File: config.mk
export PLATFORM = asap7
export DESIGN_NAME = frame_minmax_analyzer
export DESIGN_NICKNAME = d
export VERILOG_FILES = /design/src/rtl/frame_minmax_analyzer.sv
export SDC_FILE = /design/constraint.sdc
export NUM_CORES = 1
export LEC_CHECK = 0
export ABC_AREA = 1
export BUFFER_PORTS_ARGS = -buffer_cell BUFx4_ASAP7_75t_R
export CAP_MARGIN = 20
export CORE_MARGIN = 1
export CORE_UTILIZATION = 30
export CORNER = TC
export CTS_BUF_LIST = BUFx4_ASAP7_75t_R BUFx8_ASAP7_75t_R
export CTS_CLUSTER_DIAMETER = 20
export DETAILED_ROUTE_END_ITERATION = 16
export SYNTH_ARGS = -nofsm -noshare
export SYNTH_HDL_FRONTEND = slang
export SYNTH_SLANG_ARGS = --single-unit
File: constraint.sdc
# times in ps, capacitances in fF
create_clock -name clk -period 410 [get_ports clk]
set_input_delay 0 -clock clk [delete_from_list [all_inputs] [get_ports clk]]
set_output_delay 0 -clock clk [all_outputs]
set_load 5 [all_outputs]
File: src/rtl/frame_minmax_analyzer.sv
// frame_minmax_analyzer
// Collects the darkest and brightest pixel of one frame and publishes the
// pair as MIN/MAX bounds for the downstream contrast stretcher. Degenerate
// frames (span below MIN_SPAN) publish the fallback bounds instead.
// Ports:
//   clk, rst                      clock, asynchronous active-high reset
//   start                         request to analyse the next frame
//   pixel_in/pixel_valid/ready    pixel stream (transfer = valid & ready)
//   min_out, max_out, degenerate  published result, stable between frames
//   stats_valid/stats_ready       result handshake
//   busy                          high while accumulating or publishing
module frame_minmax_analyzer #(
    parameter int unsigned IMG_W    = 64,
    parameter int unsigned IMG_H    = 64,
    parameter int unsigned RST_MIN  = 50,
    parameter int unsigned RST_MAX  = 200,
    parameter int unsigned MIN_SPAN = 16
) (
    input  logic       clk,
    input  logic       rst,
    input  logic       start,
    input  logic [7:0] pixel_in,
    input  logic       pixel_valid,
    output logic       pixel_ready,
    output logic [7:0] min_out,
    output logic [7:0] max_out,
    output logic       degenerate,
    output logic       stats_valid,
    input  logic       stats_ready,
    output logic       busy
);

    localparam int unsigned N     = IMG_W * IMG_H;
    localparam int unsigned CNT_W = $clog2(N);

    typedef enum logic [1:0] {IDLE, ACCUM, PUBLISH} state_t;

    state_t             state;
    logic [7:0]         cur_min;
    logic [7:0]         cur_max;
    logic [CNT_W-1:0]   count;

    logic [7:0]         fmin_c;
    logic [7:0]         fmax_c;
    logic [7:0]         span_c;
    logic               last_c;

    // Extrema including the pixel presented this cycle; used both for the
    // running update and for the final-transfer publish.
    always_comb begin
        fmin_c = (pixel_in < cur_min) ? pixel_in : cur_min;
        fmax_c = (pixel_in > cur_max) ? pixel_in : cur_max;
        span_c = fmax_c - fmin_c;
        last_c = (count == CNT_W'(N - 1));
    end

    // State, accumulators and registered outputs. Status outputs are updated
    // together with the state so they always equal its decode.
    always_ff @(posedge clk or posedge rst) begin
        if (rst) begin
            state       <= IDLE;
            cur_min     <= 8'd255;
            cur_max     <= 8'd0;
            count       <= '0;
            min_out     <= 8'(RST_MIN);
            max_out     <= 8'(RST_MAX);
            degenerate  <= 1'b0;
            stats_valid <= 1'b0;
            pixel_ready <= 1'b0;
            busy        <= 1'b0;
        end else begin
            case (state)
                IDLE: begin
                    if (start) begin
                        state       <= ACCUM;
                        cur_min     <= 8'd255;
                        cur_max     <= 8'd0;
                        count       <= '0;
                        pixel_ready <= 1'b1;
                        busy        <= 1'b1;
                    end
                end
                ACCUM: begin
                    if (pixel_valid) begin
                        cur_min <= fmin_c;
                        cur_max <= fmax_c;
                        count   <= count + CNT_W'(1);
                        if (last_c) begin
                            state       <= PUBLISH;
                            pixel_ready <= 1'b0;
                            stats_valid <= 1'b1;
                            if (span_c < 8'(MIN_SPAN)) begin
                                min_out    <= 8'(RST_MIN);
                                max_out    <= 8'(RST_MAX);
                                degenerate <= 1'b1;
                            end else begin
                                min_out    <= fmin_c;
                                max_out    <= fmax_c;
                                degenerate <= 1'b0;
                            end
                        end
                    end
                end
                PUBLISH: begin
                    if (stats_ready) begin
                        stats_valid <= 1'b0;
                        if (start) begin
                            state       <= ACCUM;
                            cur_min     <= 8'd255;
                            cur_max     <= 8'd0;
                            count       <= '0;
                            pixel_ready <= 1'b1;
                        end else begin
                            state <= IDLE;
                            busy  <= 1'b0;
                        end
                    end
                end
                default: begin
                    state       <= IDLE;
                    stats_valid <= 1'b0;
                    pixel_ready <= 1'b0;
                    busy        <= 1'b0;
                end
            endcase
        end
    end

endmodule

File: asap7_excerpts/config.mk
# Some lines of asap7/config.mk
# A value set with ?= is a default, which the design's own settings replace.
export DONT_USE_CELLS          = *x1p*_ASAP7* *xp*_ASAP7*
export DONT_USE_CELLS          += SDF* ICG*
export MIN_ROUTING_LAYER       ?= M2
export MIN_CLK_ROUTING_LAYER   ?= M4
export MAX_ROUTING_LAYER       ?= M7
File: asap7_excerpts/tech.lef
# Some lines of asap7/lef/asap7_tech_1x_201209.lef
LAYER M2
  TYPE ROUTING ;
  DIRECTION HORIZONTAL ;
  WIDTH 0.018 ;
  PITCH 0.045 0.036 ;
END M2
LAYER M3
  TYPE ROUTING ;
  DIRECTION VERTICAL ;
  PITCH 0.036 ;
  WIDTH 0.018 ;
END M3
LAYER M4
  TYPE ROUTING ;
  DIRECTION HORIZONTAL ;
  PITCH 0.048 ;
  WIDTH 0.024 ;
END M4
LAYER M5
  TYPE ROUTING ;
  DIRECTION VERTICAL ;
  PITCH 0.048 ;
  WIDTH 0.024 ;
END M5
LAYER M6
  TYPE ROUTING ;
  DIRECTION HORIZONTAL ;
  PITCH 0.064 ;
  WIDTH 0.032 ;
END M6
LAYER M7
  TYPE ROUTING ;
  DIRECTION VERTICAL ;
  PITCH 0.064 ;
  WIDTH 0.032 ;
  TYPE ROUTING ;
  DIRECTION VERTICAL ;
END M7
# Some lines of asap7/lef/asap7sc7p5t_28_R_1x_220121a.lef
SITE asap7sc7p5t
  CLASS CORE ;
  SIZE 0.054 BY 0.270 ;
END asap7sc7p5t
File: asap7_excerpts/setRC.tcl
# Some lines of asap7/setRC.tcl
# kohm/um and fF/um, for estimates until the routed wires are extracted.
set_layer_rc -layer M2 -resistance 4.62311E-02 -capacitance 1.84542E-01
set_layer_rc -layer M3 -resistance 3.63251E-02 -capacitance 1.53955E-01
set_layer_rc -layer M4 -resistance 2.03083E-02 -capacitance 1.89434E-01
set_layer_rc -layer M5 -resistance 1.93005E-02 -capacitance 1.71593E-01
set_layer_rc -layer M6 -resistance 1.18619E-02 -capacitance 1.76146E-01
set_layer_rc -layer M7 -resistance 1.25311E-02 -capacitance 1.47030E-01
set_wire_rc -signal -resistance 3.23151E-02 -capacitance 1.73323E-01
set_wire_rc -clock -resistance 5.13971E-02 -capacitance 1.44549E-01
File: asap7_excerpts/cells.lib
/* Excerpt of the cell library that the flow read, with its values unchanged. It holds, for a
   selection of cell families, the type with the most total area after synthesis of run 1. Some
   cells of the worst setup path after layout of run 1 are included. Delay tables are given for some
   arcs of that path, cut to the rows and columns near its slews and loads. The other tables are
   samples, cut to their first index points. Units and nominal conditions, the same in each file,
   are given once. Other cells, attributes and tables are omitted. */
/* asap7/lib/NLDM/asap7sc7p5t_INVBUF_RVT_TT_nldm_220122.lib.gz */
library (asap7sc7p5t_INVBUF_RVT_TT_nldm_211120) {
  delay_model : table_lookup;
  capacitive_load_unit (1,ff);
  leakage_power_unit : "1pW";
  time_unit : "1ps";
  voltage_unit : "1V";
  input_threshold_pct_fall : 50;
  input_threshold_pct_rise : 50;
  nom_temperature : 25;
  nom_voltage : 0.7;
  output_threshold_pct_fall : 50;
  output_threshold_pct_rise : 50;
  slew_lower_threshold_pct_fall : 10;
  slew_lower_threshold_pct_rise : 10;
  slew_upper_threshold_pct_fall : 90;
  slew_upper_threshold_pct_rise : 90;
  operating_conditions (PVT_0P7V_25C) {
    process : 1;
    temperature : 25;
    voltage : 0.7;
  }
  lu_table_template (delay_template_7x7_x1) {
    variable_1 : input_net_transition;
    variable_2 : total_output_net_capacitance;
  }
  cell (BUFx6f_ASAP7_75t_R) {
    area : 0.1458;
    pin (Y) {
      direction : output;
      function : "A";
      timing () {
        related_pin : "A";
        timing_sense : positive_unate;
        timing_type : combinational;
        cell_rise (delay_template_7x7_x1) {
          index_1 ("10, 20, 40, 80");
          index_2 ("11.52, 23.04, 46.08");
          values ( \
            "23.095, 31.0416, 46.5694", \
            "26.3731, 34.3126, 49.7557", \
            "31.4782, 39.4574, 54.9336", \
            "38.4662, 46.4557, 61.9693" \
          );
        }
      }
    }
    pin (A) {
      direction : input;
      capacitance : 1.20287;
      rise_capacitance : 1.20169;
      fall_capacitance : 1.20287;
    }
  }
}
/* asap7/lib/NLDM/asap7sc7p5t_OA_RVT_TT_nldm_211120.lib.gz */
library (asap7sc7p5t_OA_RVT_TT_nldm_211120) {
  lu_table_template (delay_template_7x7_x1) {
    variable_1 : input_net_transition;
    variable_2 : total_output_net_capacitance;
  }
  cell (OAI21x1_ASAP7_75t_R) {
    area : 0.11664;
    leakage_power () {
      value : 140.085;
    }
    pin (Y) {
      direction : output;
      function : "(!A1 * !A2) + (!B)";
      timing () {
        related_pin : "A2";
        timing_sense : negative_unate;
        timing_type : combinational;
        cell_fall (delay_template_7x7_x1) {
          index_1 ("20, 40");
          index_2 ("1.44, 2.88, 5.76");
          values ( \
            "13.4981, 17.8524, 26.0543", \
            "16.9359, 21.9755, 30.9006" \
          );
        }
      }
    }
    pin (A1) {
      direction : input;
      capacitance : 1.1124;
      rise_capacitance : 1.1124;
      fall_capacitance : 1.09705;
    }
    pin (A2) {
      direction : input;
      capacitance : 0.952497;
      rise_capacitance : 0.952497;
      fall_capacitance : 0.952422;
    }
    pin (B) {
      direction : input;
      capacitance : 1.25069;
      rise_capacitance : 1.24855;
      fall_capacitance : 1.25069;
    }
  }
}
/* asap7/lib/NLDM/asap7sc7p5t_SEQ_RVT_TT_nldm_220123.lib */
library (asap7sc7p5t_SEQ_RVT_TT_nldm_220123) {
  power_lut_template (passive_power_template_7x1) {
    variable_1 : input_transition_time;
  }
  cell (DFFASRHQNx1_ASAP7_75t_R) {
    area : 0.37908;
    leakage_power () {
      value : 288.555;
    }
    pin (QN) {
      direction : output;
      function : "IQN";
    }
    pin (CLK) {
      direction : input;
      capacitance : 0.462899;
      rise_capacitance : 0.462899;
      fall_capacitance : 0.461096;
      internal_power () {
        when : "(!D * !RESETN * !SETN * !QN)";
        rise_power (passive_power_template_7x1) {
          index_1 ("5, 10, 20");
          values ( \
            "0.267014, 0.264108, 0.259228" \
          );
        }
      }
    }
    pin (D) {
      direction : input;
      capacitance : 0.561679;
      rise_capacitance : 0.561679;
      fall_capacitance : 0.558755;
    }
    pin (RESETN) {
      direction : input;
      capacitance : 0.73979;
      rise_capacitance : 0.73979;
      fall_capacitance : 0.737324;
    }
    pin (SETN) {
      direction : input;
      capacitance : 1.07945;
      rise_capacitance : 1.07724;
      fall_capacitance : 1.07945;
    }
    ff (IQN,IQNN) {
      clear : "!SETN";
      clocked_on : "CLK";
      next_state : "!D";
      preset : "!RESETN";
    }
  }
}
/* asap7/lib/NLDM/asap7sc7p5t_SIMPLE_RVT_TT_nldm_211120.lib.gz */
library (asap7sc7p5t_SIMPLE_RVT_TT_nldm_211120) {
  lu_table_template (delay_template_7x7_x1) {
    variable_1 : input_net_transition;
    variable_2 : total_output_net_capacitance;
  }
  cell (AND2x2_ASAP7_75t_R) {
    area : 0.08748;
    pin (Y) {
      direction : output;
      function : "(A * B)";
      timing () {
        related_pin : "A";
        timing_sense : positive_unate;
        timing_type : combinational;
        cell_fall (delay_template_7x7_x1) {
          index_1 ("5, 10");
          index_2 ("1.44, 2.88, 5.76");
          values ( \
            "19.9919, 23.1239, 28.4419", \
            "21.725, 24.9537, 30.1952" \
          );
        }
      }
    }
    pin (A) {
      direction : input;
      capacitance : 0.483326;
      rise_capacitance : 0.483326;
      fall_capacitance : 0.470103;
    }
    pin (B) {
      direction : input;
      capacitance : 0.526322;
      rise_capacitance : 0.526025;
      fall_capacitance : 0.526322;
    }
  }
  cell (NAND2x1_ASAP7_75t_R) {
    area : 0.08748;
    leakage_power () {
      value : 91.2355;
    }
    pin (Y) {
      direction : output;
      function : "(!A) + (!B)";
    }
    pin (A) {
      direction : input;
      capacitance : 0.990183;
      rise_capacitance : 0.990183;
      fall_capacitance : 0.953971;
    }
    pin (B) {
      direction : input;
      capacitance : 0.990331;
      rise_capacitance : 0.988843;
      fall_capacitance : 0.990331;
    }
  }
  cell (NAND2x2_ASAP7_75t_R) {
    area : 0.1458;
    pin (Y) {
      direction : output;
      function : "(!A) + (!B)";
      timing () {
        related_pin : "B";
        timing_sense : negative_unate;
        timing_type : combinational;
        cell_rise (delay_template_7x7_x1) {
          index_1 ("5, 10, 20");
          index_2 ("1.44, 2.88, 5.76, 11.52");
          values ( \
            "8.55846, 11.6375, 17.5814, 29.141", \
            "10.295, 13.3457, 19.2224, 30.8196", \
            "13.4508, 16.9193, 22.8014, 34.3481" \
          );
        }
      }
    }
    pin (A) {
      direction : input;
      capacitance : 1.92205;
      rise_capacitance : 1.92205;
      fall_capacitance : 1.84754;
    }
    pin (B) {
      direction : input;
      capacitance : 2.03952;
      rise_capacitance : 2.03814;
      fall_capacitance : 2.03952;
    }
  }
  cell (NOR2x1_ASAP7_75t_R) {
    area : 0.08748;
    leakage_power () {
      value : 82.0628;
    }
    pin (Y) {
      direction : output;
      function : "(!A * !B)";
    }
    pin (A) {
      direction : input;
      capacitance : 1.00136;
      rise_capacitance : 0.963743;
      fall_capacitance : 1.00136;
    }
    pin (B) {
      direction : input;
      capacitance : 1.01718;
      rise_capacitance : 1.01718;
      fall_capacitance : 1.01471;
    }
  }
}
# == Cells and area after synthesis of run 1, for the excerpt's cell types ==
# synth_cell_usage
lib_cell,count,total_area_um2
DFFASRHQNx1,50,18.954
OAI21x1,61,7.115
NAND2x1,59,5.161
NOR2x1,52,4.549
NAND2x2,16,2.333
AND2x2,20,1.750
BUFx6f,9,1.312
types not in the excerpt (26),242,23.590
all cells,509,64.764

# == Worst setup path after layout of run 1, arc by arc ==
# Extracted parasitics: loads include the wires, and delays are computed at the effective capacitance, not at the whole load.
# layout_path_start
kind,reg-to-reg
launch_clk_at_ps,60.1
# layout_arcs
lib_cell,arc,edges,input_wire_delay_ps,in_slew_ps,fanout,load_cap_fF,cell_delay_ps
DFFASRHQNx1,CLK->QN,rise->fall,0.0,29.9,2,2.19,70.7
BUFx3,A->Y,fall->fall,0.1,33.8,2,1.90,27.0
AND2x2,A->Y,fall->fall,0.3,10.0,1,0.76,20.2
MAJx2,A->Y,fall->fall,0.1,7.7,2,2.00,27.9
AOI21x1,B->Y,fall->rise,0.2,14.4,3,3.19,22.9
BUFx6f,A->Y,rise->rise,0.3,35.1,8,17.61,33.0
NAND3x2,B->Y,rise->fall,2.7,33.9,1,2.11,15.0
NAND2x2,B->Y,fall->rise,0.2,17.1,3,4.12,18.2
OAI21x1,B->Y,rise->fall,0.4,27.1,1,1.94,18.2
NAND2x2,A->Y,fall->rise,0.2,21.0,3,4.44,21.9
BUFx3,A->Y,rise->rise,0.9,28.4,1,1.30,22.3
NAND3x1,C->Y,rise->fall,0.1,8.9,2,2.91,15.9
NAND2x1,B->Y,fall->rise,0.6,28.3,1,1.23,17.9
AOI21x1,A2->Y,rise->fall,0.1,19.3,1,1.25,12.5
OAI21x1,A1->Y,fall->rise,0.1,14.5,1,1.34,15.8
OAI21x1,A2->Y,rise->fall,0.2,20.0,1,1.53,13.7
BUFx6f,A->Y,fall->fall,0.2,17.1,10,11.76,24.8
OAI21x1,A2->Y,fall->rise,2.7,21.4,1,0.75,14.5
# layout_capture
arrival_time_ps,482.0
required_ps,452.1
setup_slack_ps,-29.9

==> run summary, run 1 <==
number of distinct library cells after synthesis - 33
Post-synth top cells - INVx1 (81), OAI21x1 (61), NAND2x1 (59)
max-cap viol count - 0
fin nets - 714
most frequent cell after synthesis - INVx1
Post-Synthesis Cell Area - 64.8 sq um
area of the core region - 213 sq um
final worst path period share - 1.07
final count of hold timing violations - 0
FMAX - 2.27 GHz
delay of the slowest cell on the worst path - 71 ps
total gr overflow - 0
count of filler cells inserted in the layout - 1087
first-pass GRT wire length - 2340 um
total number of vias - 4920
per-cell routed wire length - 1.76 um
number of synthesized register bits - 50
worst IR drop on VDD - 3.14 mV
Total Neg Setup Slack - -415 ps
failing checks - negative setup slack
Period minus WS final - 440 ps
synthesized instance count - 509
clock net sink count - 50
Worst EP arrival - 482 ps
share of final-layout standard cells stronger than drive strength 1 - 0.350
pin count of the biggest net entering global routing - 41
GP Congestion - 0.584
DRC violations left - 0
later-pin clock latency in the skew report - 61 ps
# IOs - 33
area added between synthesis and finish - 30.0%
root buffer selected by CTS - BUFx4
htree depth - 2
outcome - complete, but fails checks
final wirelength - 1430 um
cts bufs inserted - 5
first-pass detailed-route iteration total - 4
sequential area share after synthesis - 0.293
Yosys top cell area share - 0.293
CP max stage cell - DFFASRHQNx1
register clock-pin slew on the reported worst setup and hold paths - 30 ps
Final ANT Viol Nets - 0
leakage power total - 68.8 nW
Hold WC Path Type - input port to flop
ys flop type - DFFASRHQNx1
mean post-synth cell area - 0.127 sq um
critical path class - flop to flop
Initial Util - 0.304
WP data required - 452 ps
Placed Cells - 776
async set or reset register ratio after synthesis - 1.00
final count of pins violating max slew - 0
area of all sequential standard cells - 19.0 sq um
via count of the first global-routing pass - 4750
power density of the placed cells - 14000 nW/um^2
GRT Util Overall - 0.0647
register-to-register setup slack - -30 ps
floorplan die area - 279 sq um
count of warnings emitted by yosys - 1
startpoint type of the worst setup path - flop
M4 wirelength from detailed routing - 88 um
maximum net fanout on the critical path - 10
top area cells in the synthesized netlist - DFFASRHQNx1 (29%), OAI21x1 (11%), NAND2x1 (8.0%)
average vias per placed instance - 6.08
worst slew margin relative to its limit - 0.361
DRT M2 WL - 573 um
multi-input logic area - 40.4 sq um
vertical die dimension - 16.7 um
RSZ-0062 raised after global routing - yes
clock skew after layout - 3.64 ps
detailed router's first-iteration violation count - 90
PnR worst setup slack - -29.9 ps
slew at the pin with the worst max-slew slack - 205 ps
crit path cell chain - BUFx3 -> AND2x2 -> MAJx2 -> AOI21x1 -> BUFx6f -> NAND3x2 -> NAND2x2 -> OAI21x1 -> NAND2x2 -> BUFx3 -> NAND3x1 -> NAND2x1 -> AOI21x1 -> OAI21x1 -> OAI21x1 -> BUFx6f -> OAI21x1
number of port buffers - 32
critical path's top delay family - simple AND/OR/NAND/NOR gates
combined buffer and inverter count along the critical path - 4
sort of element at the end of the critical path - flop
maximum clock path buffer count - 2
routed wire length on M3 - 745 um
number of diodes added for antenna fixing - 0
floorplan die width - 16.7 um
Final Setup Violations - 17
non-filler instance count after layout - 809
library cell occupying the most area in the post-synthesis netlist - DFFASRHQNx1
placement row count - 54
TritonCTS clock tree - built
post-detail-place hpwl - 1170 um
most common cell type on the critical path - OAI21x1
==> area by class of cell <==
class / instances / share of cell area
clock buffers: 5 / 0.00606
flip-flops and latches: 50 / 0.225
repair buffers: 157 / 0.178
inverters: 85 / 0.0457
clock inverters: 2 / 0.00208
multi-input cells: 352 / 0.480
tie cells: 50 / 0.0260
well taps: 108 / 0.0374
==> layer usage <==
metal,share of wire,vias up,track usage
M4,0.062,23,0.0165
M6,0,0,0
M3,0.52,151,0.137
M1,-,1947,-
M2,0.40,2799,0.148
M7,0,-,0
M5,0.015,0,0.0111
==> cells in the final DEF (no fill, tap or decap), types with 5 or more instances in the layout <==
master	n
NAND2x2	19
BUFx6f	16
NAND2x1	56
INVx1	78
NOR2x2	7
AO21x1	23
OAI21x1	61
XOR2x2	11
AND2x2	20
AND3x1	6
TIEHIx1	50
AOI22x1	8
NOR2x1	51
BUFx2	10
OA21x2	5
DFFASRHQNx1	50
NOR3x1	9
BUFx4	37
BUFx3	99
NAND3x2	7
NAND3x1	10
INVx2	7
AOI21x1	37
==> through the flow <==
| stage | setup WS (ps) | util | hold WS, ps | instance area (sq um) | power, mW |
|---|---|---|---|---|---|
| after global routing | -44.8 | 0.395 | 0.416 | 84.2 | 1.23 |
| after floorplan | -34.8 | - | 10.1 | 67.4 | 0.846 |
| final | -29.9 | 0.395 | 3.67 | 84.2 | 1.18 |
| after detailed placement | -34.8 | 0.378 | 38.5 | 80.6 | 1.08 |
| after CTS | -27.7 | 0.393 | 1.57 | 84.0 | 1.18 |
| after global placement | -29.5 | 0.378 | 38.0 | 80.6 | 1.07 |
==> worst paths after layout <==
check                              end        start  depth (start not counted)
max in group asynchronous   min_out[7]          rst                          4
hold reg to reg            stats_valid  stats_valid                          1
min in group asynchronous     count[7]          rst                          3
setup reg to reg            max_out[4]   cur_min[6]                         17
setup / recovery            max_out[4]   cur_min[6]                         17
hold / removal                count[4]  pixel_valid                          4
==> report_power, final <==
group | leakage, nW | internal (mW) | switching (mW)
clock | 0.801 | 0.0248 | 0.0507
sequential | 8.55 | 0.163 | 0.0295
combinational | 59.4 | 0.397 | 0.518
==> timing repair <==
item / in CTS / in global routing
pin swaps: 12 / 5
hold buffers: 10 / 0
setup buffers: 13 / 3
hold endpoints to repair: 37 / 0
resized for setup: 8 / 0
setup endpoints to repair: 17 / 17
==> sequential cells by signal (all words and copies together), names as in the netlist <==
signal,cells
state,2
count,12
stats_valid,1
degenerate,1
cur_max,8
max_out,8
busy,1
pixel_ready,1
cur_min,8
min_out,8
==> logic make-up after synthesis <==
logic type	count (synthesis)	synth area share
compound gates	144	0.254
fa+ha+maj	3	0.00608
other cells	1	0.000675
xor+xnor	14	0.0353
simple gates	191	0.315
flops	50	0.293
buf+inv	106	0.0966
==> worst register-to-register path, stage delays in order (launching register included) <==
cell and delay (ps):
DFFASRHQNx1 71, BUFx3 27, AND2x2 20, MAJx2 28
AOI21x1 23, BUFx6f 33, NAND3x2 18, NAND2x2 18
OAI21x1 19, NAND2x2 22, BUFx3 23, NAND3x1 16
NAND2x1 19, AOI21x1 13, OAI21x1 16, OAI21x1 14
BUFx6f 25, OAI21x1 17
(Power assumes the default switching activity.)
==> run 2, diff against run 1 <==
==> constraint.sdc (replaced) <==
# times in ps, capacitances in fF
create_clock -name clk -period 541 [get_ports clk]
set_input_delay 0 -clock clk [delete_from_list [all_inputs] [get_ports clk]]
set_output_delay 0 -clock clk [all_outputs]
set_load 5 [all_outputs]
==> run summary, run 2 (synthesis results as in run 1) <==
outcome - complete, no violations (was complete, but fails checks)
RSZ-0062 raised after global routing - no (was yes)
Critical Path Start - cur_max[6] (was cur_min[6])
total gr overflow - 0 (unchanged)
crit path cell chain - XOR2x1 -> NAND2x2 -> NOR2x2 -> INVx4 -> OAI21x1 -> BUFx3 -> AOI21x1 -> OAI21x1 -> NAND2x2 -> NOR2x2 -> NAND2x1 -> NOR2x1 -> OAI21x1 -> OAI21x1 -> OAI21x1 -> OAI21x1 (was BUFx3 -> AND2x2 -> MAJx2 -> AOI21x1 -> BUFx6f -> NAND3x2 -> NAND2x2 -> OAI21x1 -> NAND2x2 -> BUFx3 -> NAND3x1 -> NAND2x1 -> AOI21x1 -> OAI21x1 -> OAI21x1 -> BUFx6f -> OAI21x1)
final count of hold timing violations - 0 (unchanged)
Initial Util - 0.304 (unchanged)
Sw Share - 0.552 (was 0.506)
power share of the clock group - 0.074 (was 0.064)
cell internal pwr - 337 uW (was 584 uW)
Worst EP arrival - 555 ps (was 482 ps)
FMAX - 1.98 GHz (was 2.27 GHz)
endpoint of the worst setup timing path - min_out[3] (was max_out[4])
later-pin clock latency in the skew report - 58 ps (was 61 ps)
most common cell type on the critical path - OAI21x1 (unchanged)
vertical die dimension - 16.7 um (unchanged)
hold path startpoint - stats_ready (was pixel_valid)
critical path class - flop to flop (unchanged)
setup fix buffers added after clock tree synthesis - 0 (was 13)
max-cap viol count - 0 (unchanged)
area of the core region - 213 sq um (unchanged)
worst slew margin relative to its limit - 0.573 (was 0.361)
pin count of the biggest net entering global routing - 39 (was 41)
largest register by flop count - count (unchanged)
detailed router's first-iteration violation count - 52 (was 90)
TritonCTS clock tree - built (unchanged)
number of diodes added for antenna fixing - 0 (unchanged)
placement row count - 54 (unchanged)
GRT Util Overall - 0.0599 (was 0.0647)
Hold WS - 2.80 ps (was 3.67 ps)
Total Neg Setup Slack - 0 ps (was -415 ps)
part of the total power dissipated in sequential elements - 0.207 (was 0.163)
most frequent standard cell in the layout excluding fill and tap cells - INVx1 (was BUFx3)
root buffer selected by CTS - BUFx4 (unchanged)
R2R cell count - 16 (was 17)
count of filler cells inserted in the layout - 1034 (was 1087)
cts bufs inserted - 5 (unchanged)
Final Setup Violations - 0 (was 17)
# IOs - 33 (unchanged)
maximum clock path buffer count - 2 (unchanged)
Final ANT Viol Nets - 0 (unchanged)
worst IR drop on VDD - 2.29 mV (was 3.14 mV)
clock net sink count - 50 (unchanged)
share of final-layout standard cells stronger than drive strength 1 - 0.223 (was 0.350)
DRC violations left - 0 (unchanged)
final wirelength - 1360 um (was 1430 um)
first-pass GRT wire length - 2180 um (was 2340 um)
total number of vias - 4579 (was 4920)
via count of the first global-routing pass - 4232 (was 4750)
area added between synthesis and finish - 13.8% (was 30.0%)
GP Congestion - 0.548 (was 0.584)
Hold WC Path Type - input port to flop (unchanged)
net load switching power - 416 uW (was 598 uW)
final worst path period share - 0.935 (was 1.07)
average vias per placed instance - 6.46 (was 6.08)
startpoint type of the worst setup path - flop (unchanged)
clock skew after layout - 4.80 ps (was 3.64 ps)
final count of pins violating max slew - 0 (unchanged)
Period minus WS final - 506 ps (was 440 ps)
maximum net fanout on the critical path - 10 (unchanged)
first-pass detailed-route iteration total - 3 (was 4)
CP max stage cell - DFFASRHQNx1 (unchanged)
per-cell routed wire length - 1.92 um (was 1.76 um)
WP data required - 590 ps (was 452 ps)
register-to-register setup slack - 35 ps (was -30 ps)
Largest register FFs - 12 (unchanged)
delay of the slowest cell on the worst path - 87 ps (was 71 ps)
worst reg2reg startpoint - cur_max[6] (was cur_min[6])
floorplan die area - 279 sq um (unchanged)
register clock-pin slew on the reported worst setup and hold paths - 27 ps (was 30 ps)
top library cells by usage in the layout, fill and taps aside - INVx1 (80), OAI21x1 (61), NAND2x1 (59) (was BUFx3 (99), INVx1 (78), OAI21x1 (61))
sort of element at the end of the critical path - flop (unchanged)
floorplan die width - 16.7 um (unchanged)
slew at the pin with the worst max-slew slack - 137 ps (was 205 ps)
number of port buffers - 32 (unchanged)
htree depth - 2 (unchanged)
worst reg2reg path endpoint - min_out[3] (was max_out[4])
cells resized by post-CTS repair - 0 (was 8)
power density of the placed cells - 10200 nW/um^2 (was 14000 nW/um^2)
share of power burned in combinational logic - 0.719 (was 0.774)
post-detail-place hpwl - 1110 um (was 1170 um)
leakage power total - 52.0 nW (was 68.8 nW)
fin nets - 614 (was 714)
[run 2: timing repair]
item / in CTS / in global routing
hold buffers: 10 / 0
setup endpoints to repair: 0 / 0
hold endpoints to repair: 21 / 0
[run 2: layout make-up]
cell class	count	area (sq um)	share of cell area
multi-input cells	352	39.5	0.536
repair buffers	57	5.37	0.0728
well taps	108	3.15	0.0427
inverters	85	3.82	0.0518
tie cells	50	2.19	0.0297
clock buffers	7	0.714	0.00969
flip-flops and latches	50	19.0	0.257
[run 2: worst min path at each step]
stage / depth (start not counted) / to
after CTS: 4 / cur_max[0]
after global routing: 4 / cur_max[0]
final: 5 / state[1]
after floorplan: 1 / count[2]
after detailed placement: 2 / max_out[1]
after global placement: 2 / max_out[1]
[run 2: power by group through the flow]
stage | combinational, mW | sequential [mW] | clock, mW
final | 0.542 | 0.156 | 0.0559
after global routing | 0.568 | 0.158 | 0.0605
after CTS | 0.543 | 0.156 | 0.0575
after detailed placement | 0.540 | 0.159 | 0
after global placement | 0.537 | 0.158 | 0
after floorplan | 0.482 | 0.155 | 0
[run 2: worst max-delay path: cells and delay by family (launching register included)]
family	cells	cell delay, ps
compound gates	7	183
simple gates	6	126
xor+xnor	1	38
flops	1	87
buf+inv	2	52
[run 2: routing by layer]
| layer | global-route usage | wire (um) |
|---|---|---|
| M2 | 0.145 | 557 |
| M3 | 0.123 | 698 |
| M4 | 0.0102 | 80 |
| M5 | 0.0120 | 26 |
| M6 | 0 | 0 |
| M7 | 0 | 0 |
[run 2: per-stage QoR]
| stage | setup WS, ps | cell area, sq um | utilization | power, mW | cells |
|---|---|---|---|---|---|
| floorplan | 94.2 | 66.9 | - | 0.637 | 558 |
| global placement | 51.4 | 72.3 | 0.339 | 0.696 | 692 |
| detailed placement | 46.5 | 72.3 | 0.339 | 0.699 | 692 |
| CTS | 38.9 | 73.7 | 0.345 | 0.756 | 709 |
| global route | 18.4 | 73.7 | 0.345 | 0.787 | 709 |
| finish | 35.3 | 73.7 | 0.345 | 0.754 | 709 |
